[src/rtl/alu_selftest_pkg.sv]
// Shared definitions for the ALU self-test driver: FSM encodings, uio bit map,
// MISR defaults and the single-step MISR update used by both the MISR and the top.
package alu_selftest_pkg;

  typedef logic [1:0] state_t;

  localparam state_t ST_IDLE   = 2'd0;
  localparam state_t ST_SETTLE = 2'd1;
  localparam state_t ST_SAMPLE = 2'd2;
  localparam state_t ST_DONE   = 2'd3;

  localparam int UIO_START = 4;
  localparam int UIO_BUSY  = 5;
  localparam int UIO_DONE  = 6;
  localparam int UIO_PASS  = 7;

  localparam logic [15:0] MISR_POLY_DEF = 16'h1021;
  localparam logic [15:0] SIG_INIT_DEF  = 16'hFFFF;
  localparam logic [11:0] VEC_LAST      = 12'd4095;

  function automatic logic [15:0] misr_step(input logic [15:0] sig,
                                            input logic [7:0]  din,
                                            input logic [15:0] poly);
    misr_step = {sig[14:0], 1'b0} ^ (sig[15] ? poly : 16'h0000) ^ {8'h00, din};
  endfunction

endpackage

[src/rtl/alu_selftest_driver_misr16.sv]
// 16-bit multiple-input signature register compressing one 8-bit ALU response per enable.
module misr16
  import alu_selftest_pkg::*;
#(
  parameter logic [15:0] POLY = MISR_POLY_DEF,
  parameter logic [15:0] INIT = SIG_INIT_DEF
) (
  input  logic        clk,
  input  logic        rst_n,
  input  logic        load,
  input  logic [15:0] seed,
  input  logic        en,
  input  logic [7:0]  din,
  output logic [15:0] sig
);

  // load wins over en so a restart never folds in a stale response
  always_ff @(posedge clk or negedge rst_n) begin
    if (!rst_n)    sig <= INIT;
    else if (load) sig <= seed;
    else if (en)   sig <= misr_step(sig, din, POLY);
  end

endmodule

[src/rtl/alu_selftest_driver.sv]
// ALU self-test initiator: sweeps all {opcode, B, A} vectors, compresses the
// responses into a MISR signature and reports busy/done/pass on uio_out.
module alu_selftest_driver
  import alu_selftest_pkg::*;
#(
  parameter int          SETTLE_CYCLES = 2,
  parameter logic [15:0] SIG_INIT      = SIG_INIT_DEF,
  parameter logic [15:0] MISR_POLY     = MISR_POLY_DEF,
  parameter logic [15:0] EXP_SIG       = 16'h0000
) (
  input  logic       clk,
  input  logic       rst_n,
  input  logic       ena,
  input  logic [7:0] ui_in,
  output logic [7:0] uo_out,
  input  logic [7:0] uio_in,
  output logic [7:0] uio_out,
  output logic [7:0] uio_oe
);

  localparam logic [3:0] CNT_LAST = 4'(SETTLE_CYCLES - 1);

  state_t      state;
  logic [11:0] idx;
  logic [11:0] idx_inc;
  logic [3:0]  cnt;
  logic        sync1;
  logic        sync2;
  logic        prev;
  logic        start_rise;
  logic [7:0]  vec_out;
  logic [3:0]  op_out;
  logic        busy;
  logic        done;
  logic        pass;
  logic [15:0] sig;
  logic [15:0] sig_nxt;
  logic        unused_pins;

  assign unused_pins = ena ^ (^uio_in[7:5]) ^ (^uio_in[3:0]);
  assign start_rise  = sync2 & ~prev;
  assign idx_inc     = idx + 12'd1;
  // value the MISR takes on the final SAMPLE edge, needed to register pass and DONE outputs
  assign sig_nxt     = misr_step(sig, ui_in, MISR_POLY);

  misr16 #(
    .POLY (MISR_POLY),
    .INIT (SIG_INIT)
  ) u_misr (
    .clk   (clk),
    .rst_n (rst_n),
    .load  (start_rise),
    .seed  (SIG_INIT),
    .en    (state == ST_SAMPLE),
    .din   (ui_in),
    .sig   (sig)
  );

  // Synchronizer resets high so a start pin held across reset release is not an edge
  always_ff @(posedge clk or negedge rst_n) begin
    if (!rst_n) begin
      sync1 <= 1'b1;
      sync2 <= 1'b1;
      prev  <= 1'b1;
    end else begin
      sync1 <= uio_in[UIO_START];
      sync2 <= sync1;
      prev  <= sync2;
    end
  end

  always_ff @(posedge clk or negedge rst_n) begin
    if (!rst_n) begin
      state   <= ST_IDLE;
      idx     <= 12'd0;
      cnt     <= 4'd0;
      vec_out <= 8'h00;
      op_out  <= 4'h0;
      busy    <= 1'b0;
      done    <= 1'b0;
      pass    <= 1'b0;
    end else if (start_rise) begin
      state   <= ST_SETTLE;
      idx     <= 12'd0;
      cnt     <= 4'd0;
      vec_out <= 8'h00;
      op_out  <= 4'h0;
      busy    <= 1'b1;
      done    <= 1'b0;
      pass    <= 1'b0;
    end else begin
      case (state)
        ST_SETTLE: begin
          if (cnt == CNT_LAST) state <= ST_SAMPLE;
          else                 cnt   <= cnt + 4'd1;
        end
        ST_SAMPLE: begin
          if (idx == VEC_LAST) begin
            state   <= ST_DONE;
            busy    <= 1'b0;
            done    <= 1'b1;
            pass    <= (sig_nxt == EXP_SIG);
            vec_out <= sig_nxt[7:0];
            op_out  <= sig_nxt[11:8];
          end else begin
            state   <= ST_SETTLE;
            idx     <= idx_inc;
            cnt     <= 4'd0;
            vec_out <= idx_inc[7:0];
            op_out  <= idx_inc[11:8];
          end
        end
        default: ;
      endcase
    end
  end

  assign uo_out  = vec_out;
  assign uio_out = {pass, done, busy, 1'b0, op_out};
  assign uio_oe  = 8'b1110_1111;

endmodule

[config.mk]
export PLATFORM = ihp-sg13g2
export DESIGN_NAME = alu_selftest_driver
export DESIGN_NICKNAME = d
export VERILOG_FILES = /design/src/rtl/alu_selftest_pkg.sv /design/src/rtl/alu_selftest_driver_misr16.sv /design/src/rtl/alu_selftest_driver.sv
export SDC_FILE = /design/constraint.sdc
export NUM_CORES = 1
export LEC_CHECK = 0
export BUFFER_PORTS_ARGS = -buffer_cell sg13g2_buf_2
export CORE_AREA = 20 20 159 162
export DETAILED_ROUTE_END_ITERATION = 7
export DIE_AREA = 0 0 179 182
export HOLD_SLACK_MARGIN = 0.15
export PLACE_DENSITY = 0.41
export SLEW_MARGIN = 10
export SYNTH_ARGS = -nofsm -noshare
export SYNTH_HDL_FRONTEND = slang
export SYNTH_SLANG_ARGS = --single-unit
export TNS_END_PERCENT = 5
[constraint.sdc]
create_clock -name clk -period 1.6 [get_ports clk]
set_clock_uncertainty 0.15 [all_clocks]
set_input_delay 0.16 -clock clk [delete_from_list [all_inputs] [get_ports clk]]
set_output_delay 0.16 -clock clk [all_outputs]
set_load 0.02 [all_outputs]
==> impl_metrics.yaml, run 1 <==
synth:
  synth_seq_area_share: 0.537
  postSynthAreaPerCell_um2: 16.5
  ys.warnings.count: 1
  synthDistinctLibCells: 32
  top_cells_by_area_synth: "sg13g2_dfrbpq_1, sg13g2_nand2_1, sg13g2_a21oi_1"
  mappedNetlistArea_mm2: 0.00475
  ys_seq_elements: 52
  synth_top_area_cell: "sg13g2_dfrbpq_1"
  synth_flop_cell: "sg13g2_dfrbpq_1"
  instance_count_of_the_mapped_netlist: 287
  yosys.area.top_type_share: 0.537
cts:
  clock_latency_ps: 180
  cts_inserted_buffers: 9
  cts.sink_count: 52
  cts_tree: "done"
  cts-root-to-sink-buffers: 2
  cts.reportedPaths.clkPinSlew_ps: 30
  htree_num_levels: 3
  cts_root_buf: "sg13g2_buf_8"
  post_cts.repair.setup_buffers: 0
run_status:
  status: "completed"
worst_setup_path:
  crit_slowest_cell: "sg13g2_dfrbpq_1"
  critical_path.startpoint_type: "flop"
  critical_path.max_fanout: 8
  required_ps: 1500
  reg2regPathDepth: 6
  crit_path_category: "flop to flop"
  worst-endpoint-arrival_ps: 1330
  worstPathCellList: "and4_2, nand2_1, nor3_2, buf_8, a21oi_1, a22oi_1"
  worst_setup_path_end_kind: "flop"
  critPathMaxStageDelay_ps: 240
  reg2reg_setup_slack_ps: 170
  cp.buffers_inverters: 1
  cp.depth: 6
  path_delay_family: "simple AND/OR/NAND/NOR gates"
global_route:
  grt-ovfl-total: 0
  grt_usage: 0.0411
  grt_antenna_before_repair: 0
  wire_length_of_the_first_global_routing_pass_mm: 14.8
  vias_in_the_first_global_route: 2244
  grt_start_max_net_pins: 9
finish:
  drive_gt1_frac: 0.151
  multi_input_gate_area_in_the_final_layout_mm2: 0.00186
  fin_area_mm2: 0.00553
  layout_common_cells: "sg13g2_dfrbpq_1, sg13g2_nand2_1, sg13g2_buf_2, sg13g2_nor2_1, sg13g2_buf_1"
  nets: 368
  regArea_mm2: 0.00255
  most_common_cell_after_layout_fill_and_taps_aside: "sg13g2_dfrbpq_1"
  num-fill-cells: 1306
  antenna_cells: 0
  area_growth_syn_to_layout_pct: 16.4
placement:
  place_hpwl_mm: 7.20
  dpl_cell_area_mm2: 0.00510
  gpl.final_weighted_congestion: 0.486
  place.port_buffers: 25
timing:
  fin_crit_ps: 1430
  report.final.slew_viol_count: 0
  max-slew-margin-rel: 0.863
  min_period_over_period: 0.894
  finalHoldViolations: 0
  maximum_operating_frequency_ghz: 0.699
  worst_pin_slew_ps: 344
  hold-worst-slack_ps: 143
  number_of_setup_violations_in_the_final_report: 0
  unrepaired_setup_endpoints_after_global_routing: "false"
  fanout_violations: 0
  finalSetupTns_ps: 0
routing:
  drcViolationCount: 0
  final_wirelength_mm: 9.39
  dr.pass1.iters: 4
  via_per_inst: 5.85
  drt_iter0_drc: 50
  antenna_violating_nets_left: 0
  route.detailed.wl_per_inst_um: 26.8
  via_count: 2054
pwr:
  power.density_mw_per_mm2: 687
  power.leakage_nw: 852
  ir_drop_mv: 6.96
floorplanning:
  floorplan.initialDensity: 0.252
  rows: 36
  die-area_mm2: 0.0326
  tapcell.inserted: 0
  floorplan.core_area_mm2: 0.0189
  die_width_um: 179
  num_io_pins: 43
  chipHeight_um: 182
job:
  max_cap_viol_count: 0
hold_path:
  holdCritPathClass: "flop to flop"
  hold_path_depth: 2
[worst paths after layout]
path                            startpoint   endpoint
worst max-delay path                idx[4]  uo_out[7]
worst min-delay path             uo_out[1]  uo_out[1]
worst max register to register      idx[4]  uo_out[7]
worst min register to register   uo_out[1]  uo_out[1]
max in group asynchronous            rst_n  uo_out[5]
min in group asynchronous            rst_n  uo_out[2]
[Yosys cell counts, drive strengths merged, types with 7 or more instances]
cell / number
a22oi: 8
dfrbpq: 52
nor2: 24
nand2: 44
xnor2: 13
o21ai: 19
nor3: 7
xor2: 8
a21oi: 24
inv: 17
buf: 25
nand4: 7
nand3: 12
[sequential cells by signal, summed over array words and instances, names as in the netlist, 2 cells and up]
name,cells
u_misr.sig,16
uo_out,8
cnt,4
idx,12
state,2
op_out,4
[worst register-to-register path: stages (launching register included)]
cell,delay (ps)
sg13g2_dfrbpq_1,240
sg13g2_and4_2,230
sg13g2_nand2_1,140
sg13g2_nor3_2,230
sg13g2_buf_8,150
sg13g2_a21oi_1,90
sg13g2_a22oi_1,80
[cell type report]
| class | count | share of cell area |
|---|---|---|
| Sequential cell | 52 | 0.461 |
| Multi-Input combinational cell | 191 | 0.337 |
| Timing Repair Buffer | 69 | 0.131 |
| Clock buffer | 9 | 0.0384 |
| Inverter | 17 | 0.0167 |
| Tie cell | 9 | 0.0118 |
| Clock inverter | 4 | 0.00394 |
[power by group]
part / internal (mW) / total (mW) / switching [mW]
logic: 0.326 / 0.764 / 0.438
registers: 2.15 / 2.28 / 0.132
clock network: 0.422 / 0.750 / 0.328
[stage by stage]
| step | power (mW) | setup slack [ps] | instances | util |
|---|---|---|---|---|
| 6_report | 3.80 | 170 | 351 | 0.293 |
| 5_1_grt | 4.00 | 79.6 | 351 | 0.293 |
| 3_5_place_dp | 3.05 | 166 | 326 | 0.270 |
| 4_1_cts | 3.85 | 155 | 351 | 0.293 |
| 2_1_floorplan | 2.75 | 357 | 294 | - |
| 3_3_place_gp | 3.04 | 174 | 326 | 0.270 |
[kinds of logic (layout without fill, tap and decap cells)]
kind of cell | after synthesis | in the layout | synth area share
flops | 52 | 52 | 0.537
mux | 4 | 4 | 0.0164
simple gates | 113 | 113 | 0.204
buf+inv | 42 | 99 | 0.0680
compound gates | 53 | 53 | 0.107
xor+xnor | 21 | 21 | 0.0642
other cells | 2 | 9 | 0.00306
[repair_timing]
action / 4_1_cts / 5_1_grt
endpoints found under the hold margin: 16 / 0
gates resized for setup: 0 / 0
setup endpoints to repair: 0 / 0
hold buffers: 12 / 0
[per-layer routing]
layer | GRT usage | up-vias | wire, um
Metal5 | 0 | - | 0
Metal4 | 0 | 0 | 175
Metal3 | 0.0699 | 21 | 4240
Metal2 | 0.0970 | 919 | 4980
Metal1 | - | 1114 | -
Power figures use the tool's default switching activity.
==> run 2: changes to the inputs <==
--- a/config.mk
+++ b/config.mk
@@ -11,6 +11,7 @@
 export DIE_AREA = 0 0 179 182
 export HOLD_SLACK_MARGIN = 0.15
 export PLACE_DENSITY = 0.41
+export RECOVER_POWER = 50
 export SLEW_MARGIN = 10
 export SYNTH_ARGS = -nofsm -noshare
 export SYNTH_HDL_FRONTEND = slang
==> run 2 against run 1 <==
Hold slack about the same; largest cell class unchanged; sequential share of layout area up 0.41 points; critical path depth unchanged; combinational power down 2%; non-clock buffer count unchanged; sequential cell count unchanged; final area down 0.89%; largest power group unchanged; via count down 0.49%; die area unchanged; routed wire length down 0.34%.
==> impl_metrics.yaml, run 2 (synthesis gave the netlist of run 1 again) <==
run_status:
  status: "completed"
routing:
  route.detailed.wl_per_inst_um: 26.7
  wl_metal3_mm: 4.22
  dr.pass1.iters: 4
  antenna_violating_nets_left: 0
  dr_wl_metal4_um: 49
  drt_iter0_drc: 53
  wl_metal2_mm: 5.09
  drcViolationCount: 0
  final_wirelength_mm: 9.36
  via_count: 2044
  maxUsedRoutingLayer: "Metal4"
  via_per_inst: 5.82
worst_setup_path:
  reg2reg_setup_slack_ps: 170
  worst-endpoint-arrival_ps: 1330
  crit_path_category: "flop to flop"
  critPathMaxStageDelay_ps: 270
  critical_path.startpoint_type: "flop"
  r2r-end: "idx[6]"
  required_ps: 1500
  cp.depth: 6
  crit_slowest_cell: "sg13g2_a21oi_2"
  worstPathCellList: "and4_2, nand3_1, a21oi_2, buf_8, nand2_2, o21ai_1"
  cp.buffers_inverters: 1
  r2r_start: "idx[6]"
  worst_setup_path_startpoint: "idx[6]"
  reg2regPathDepth: 6
  crit_path_end: "idx[6]"
  critical_path.max_fanout: 8
  worst_setup_path_end_kind: "flop"
  path_delay_family: "simple AND/OR/NAND/NOR gates"
timing:
  hold-worst-slack_ps: 143
  report.final.slew_viol_count: 0
  max-slew-margin-rel: 0.862
  finalHoldViolations: 0
  maximum_operating_frequency_ghz: 0.697
  number_of_setup_violations_in_the_final_report: 0
  finalSetupTns_ps: 0
  fin_crit_ps: 1430
  fanout_violations: 0
  worst_pin_slew_ps: 346
  unrepaired_setup_endpoints_after_global_routing: "false"
  min_period_over_period: 0.896
placement:
  place_hpwl_mm: 7.20
  dp.cells: 326
  place.port_buffers: 25
  gpl.final_weighted_congestion: 0.486
finish:
  nets: 368
  largest_reg_flops: 16
  fin_cells: 351
  area_growth_syn_to_layout_pct: 15.4
  drive_gt1_frac: 0.0969
  antenna_cells: 0
  layout_common_cells: "sg13g2_dfrbpq_1, sg13g2_buf_1, sg13g2_nand2_1, sg13g2_nor2_1, sg13g2_a21oi_1"
  max_flop_register: "u_misr.sig"
  most_common_cell_after_layout_fill_and_taps_aside: "sg13g2_dfrbpq_1"
pwr:
  power.leakage_nw: 854
  ir_drop_mv: 6.94
  power.density_mw_per_mm2: 690
floorplanning:
  tapcell.inserted: 0
  floorplan.core_area_mm2: 0.0189
  die_width_um: 179
  die-area_mm2: 0.0326
  num_io_pins: 43
  floorplan.initialDensity: 0.252
  rows: 36
  chipHeight_um: 182
cts:
  htree_num_levels: 3
  cts_inserted_buffers: 9
  cts.sink_count: 52
  clock_latency_ps: 180
  cts.repair.resized: 0
  cts.reportedPaths.clkPinSlew_ps: 30
  cts-root-to-sink-buffers: 2
  cts_root_buf: "sg13g2_buf_8"
  post_cts.repair.setup_buffers: 0
  cts_tree: "done"
  post_cts_hold_buffer_count: 12
global_route:
  grt-ovfl-total: 0
  grt_usage: 0.0411
  grt_start_max_net_pins: 9
  wire_length_of_the_first_global_routing_pass_mm: 14.8
  grt_antenna_before_repair: 0
  vias_in_the_first_global_route: 2244
job:
  max_cap_viol_count: 0
hold_path:
  holdCritPathClass: "flop to flop"
  hold_path_depth: 2
## run 2: cell count changes in the layout (fill, tap and decap cells not counted)
cell          before  now
sg13g2_buf_1      24   43
sg13g2_buf_2      28   10
sg13g2_buf_8      12   11
## run 2: final cells by class
class                   instances  area [um2]
inverters                      17        92.5
clock buffers                   9         212
clock inverters                 4        21.8
repair buffers                 69         675
flip-flops and latches         52        2550
multi-input cells             191        1860
fillers                      1308       13400
tie cells                       9        65.3
## run 2: metrics by stage
step           power, mW  setup slack (ps)  utilization  instance area, um2
2_1_floorplan       2.75               357            -                4800
6_report            3.78               166        0.290                5480
4_1_cts             3.85               155        0.293                5530
3_3_place_gp        3.04               174        0.270                5100
3_5_place_dp        3.05               166        0.270                5100
5_1_grt             3.98              79.0        0.290                5480
## run 2: worst min-delay path, stage by stage (launching register included)
cell and delay [ps]:
sg13g2_dfrbpq_1 180, sg13g2_nand2_1 30, sg13g2_o21ai_1 50
## run 2: power by group
group	total [mW]	switching [mW]	internal [mW]
sequential	2.28	0.133	2.15
clock	0.753	0.331	0.422
combinational	0.745	0.440	0.304
## run 2: worst min path at each step
stage	slack, ps	start	to
CTS	160	uo_out[1]	uo_out[1]
global placement	40	sync1	sync2
global route	160	uo_out[7]	uo_out[7]
detailed placement	40	sync1	sync2
finish	140	uo_out[1]	uo_out[1]
floorplan	30	sync1	sync2
## run 2: layer usage
metal,GRT usage,vias to the layer above
Metal5,0,-
Metal4,0,0
Metal3,0.0699,13
Metal2,0.0970,917
Metal1,-,1114
==> run 3: changes to the inputs <==
==> constraint.sdc (replaced) <==
create_clock -name clk -period 1.5 [get_ports clk]
set_clock_uncertainty 0.15 [all_clocks]
set_input_delay 0.15 -clock clk [delete_from_list [all_inputs] [get_ports clk]]
set_output_delay 0.15 -clock clk [all_outputs]
set_load 0.02 [all_outputs]
==> run 3 against run 2 <==
Count of clock-buffer cells in the layout unchanged; largest power group unchanged; combinational power increased by 8.2%; register-to-register slack got worse by 30 ps; core utilization increased by 0.25 points; maximum frequency increased by 5.3%; critical endpoint is now idx[10]; sequential cell count unchanged; sequential share of layout area decreased by 0.40 points; first-iteration DRC count increased by 60%.
==> impl_metrics.yaml, run 3 (synthesis gave the netlist of run 1 again) <==
placement:
  dpl_cell_area_mm2: 0.00511
  place_hpwl_mm: 7.42
  place.port_buffers: 25
  post-place-ws_ps: 64.5
  dp.cells: 334
  gpl.final_weighted_congestion: 0.487
floorplanning:
  num_io_pins: 43
  floorplan.core_area_mm2: 0.0189
  floorplan.initialDensity: 0.252
  chipHeight_um: 182
  die_width_um: 179
  tapcell.inserted: 0
  die-area_mm2: 0.0326
  rows: 36
worst_setup_path:
  crit_path_end: "idx[10]"
  r2r_start: "idx[0]"
  worstPathCellList: "and4_1, buf_1, nand4_1, xnor2_1, nand2_1, o21ai_1"
  reg2regPathDepth: 6
  r2r-end: "idx[10]"
  required_ps: 1400
  crit_path_category: "flop to flop"
  reg2reg_setup_slack_ps: 140
  worst_setup_path_startpoint: "idx[0]"
  worst_setup_path_end_kind: "flop"
  crit_slowest_cell: "sg13g2_dfrbpq_1"
  worst-endpoint-arrival_ps: 1260
  critical_path.startpoint_type: "flop"
  critPathMaxStageDelay_ps: 230
  critical_path.max_fanout: 7
finish:
  drive_gt1_frac: 0.0942
  most_common_cell_after_layout_fill_and_taps_aside: "sg13g2_buf_1"
  largest_reg_flops: 16
  finalCoreUtilization: 0.293
  nets: 378
  max_flop_register: "u_misr.sig"
  fin_cells: 361
  layout_common_cells: "sg13g2_buf_1, sg13g2_dfrbpq_1, sg13g2_nand2_1, sg13g2_nor2_1, sg13g2_a21oi_1"
  antenna_cells: 0
  area_growth_syn_to_layout_pct: 16.4
  fin_area_mm2: 0.00552
routing:
  final_wirelength_mm: 9.49
  drcViolationCount: 0
  via_per_inst: 5.85
  via_count: 2111
  route.detailed.wl_per_inst_um: 26.3
  dr.pass1.iters: 4
  antenna_violating_nets_left: 0
  drt_iter0_drc: 85
cts:
  cts.reportedPaths.clkPinSlew_ps: 30
  cts_root_buf: "sg13g2_buf_8"
  cts.sink_count: 52
  cts.repair.resized: 0
  clock_latency_ps: 180
  htree_num_levels: 3
  cts_inserted_buffers: 9
  cts_tree: "done"
  cts-root-to-sink-buffers: 2
pwr:
  power.leakage_nw: 850
  power.density_mw_per_mm2: 732
  ir_drop_mv: 6.45
timing:
  worst_pin_slew_ps: 391
  max-slew-margin-rel: 0.844
  number_of_setup_violations_in_the_final_report: 0
  fin_crit_ps: 1360
  maximum_operating_frequency_ghz: 0.734
  finalSetupTns_ps: 0
  post-route-worst-setup-slack_ps: 138
  min_period_over_period: 0.908
  unrepaired_setup_endpoints_after_global_routing: "false"
  report.final.slew_viol_count: 0
  fanout_violations: 0
  finalHoldViolations: 0
global_route:
  grt_antenna_before_repair: 0
  grt-ovfl-total: 0
  grt_usage: 0.0414
  grt_start_max_net_pins: 9
  vias_in_the_first_global_route: 2200
  wire_length_of_the_first_global_routing_pass_mm: 14.8
job:
  max_cap_viol_count: 0
run_status:
  status: "completed"
hold_path:
  holdCritPathClass: "flop to flop"
[run 3: changes by cell type in the layout (fill, tap and decap cells not counted)]
cell          delta
sg13g2_buf_1    +10
sg13g2_buf_2     +3
sg13g2_buf_4     -2
sg13g2_buf_8     -1
[run 3: critical path, delay by kind of cell, from the launching register on]
family / cells / cell delay (ps)
AND/OR/NAND/NOR: 3 / 480
XOR/XNOR: 1 / 100
flip-flops: 1 / 230
buffers and inverters: 1 / 180
AO/OA/AOI/OAI: 1 / 100
[run 3: area by class of cell]
class / instances / area [um2]
clock buffers: 9 / 212
clock inverters: 4 / 21.8
fillers: 1311 / 13400
inverters: 17 / 92.5
multi-input cells: 191 / 1860
flip-flops and latches: 52 / 2550
tie cells: 9 / 65.3
repair buffers: 79 / 722
[run 3: stage by stage]
| stage | hold WS [ps] | power, mW |
|---|---|---|
| 3_5_place_dp | 37.9 | 3.25 |
| 6_report | 140 | 4.05 |
| 5_1_grt | 163 | 4.25 |
| 4_1_cts | 152 | 4.12 |
| 3_3_place_gp | 36.0 | 3.25 |
| 2_1_floorplan | 33.6 | 2.93 |
[run 3: worst min path at each step]
stage | start | end | slack (ps) | cells past startpoint
after global placement | sync1 | sync2 | 40 | 0
final | uo_out[1] | uo_out[1] | 140 | 2
after detailed placement | sync1 | sync2 | 40 | 0
after global routing | uo_out[6] | uo_out[6] | 160 | 2
after CTS | uo_out[1] | uo_out[1] | 150 | 2
after floorplan | sync1 | sync2 | 30 | 0
[run 3: timing repair]
item                                    in CTS  in global routing
setup buffers                                0                  2
endpoints found under the hold margin       15                  0
hold buffers                                12                  0
endpoints found under the setup margin       0                  6
[run 3: where the power goes]
part	total [mW]	internal, mW	switching [mW]
combinational	0.806	0.339	0.467
clock	0.805	0.450	0.355
sequential	2.43	2.29	0.142
total	4.05	3.08	0.964
[run 3: per-layer routing]
metal	wire (um)	GRT usage	up-vias
Metal5	0	0	-
Metal2	5020	0.0981	972
Metal4	35	0	0
Metal1	-	-	1131
Metal3	4430	0.0700	8
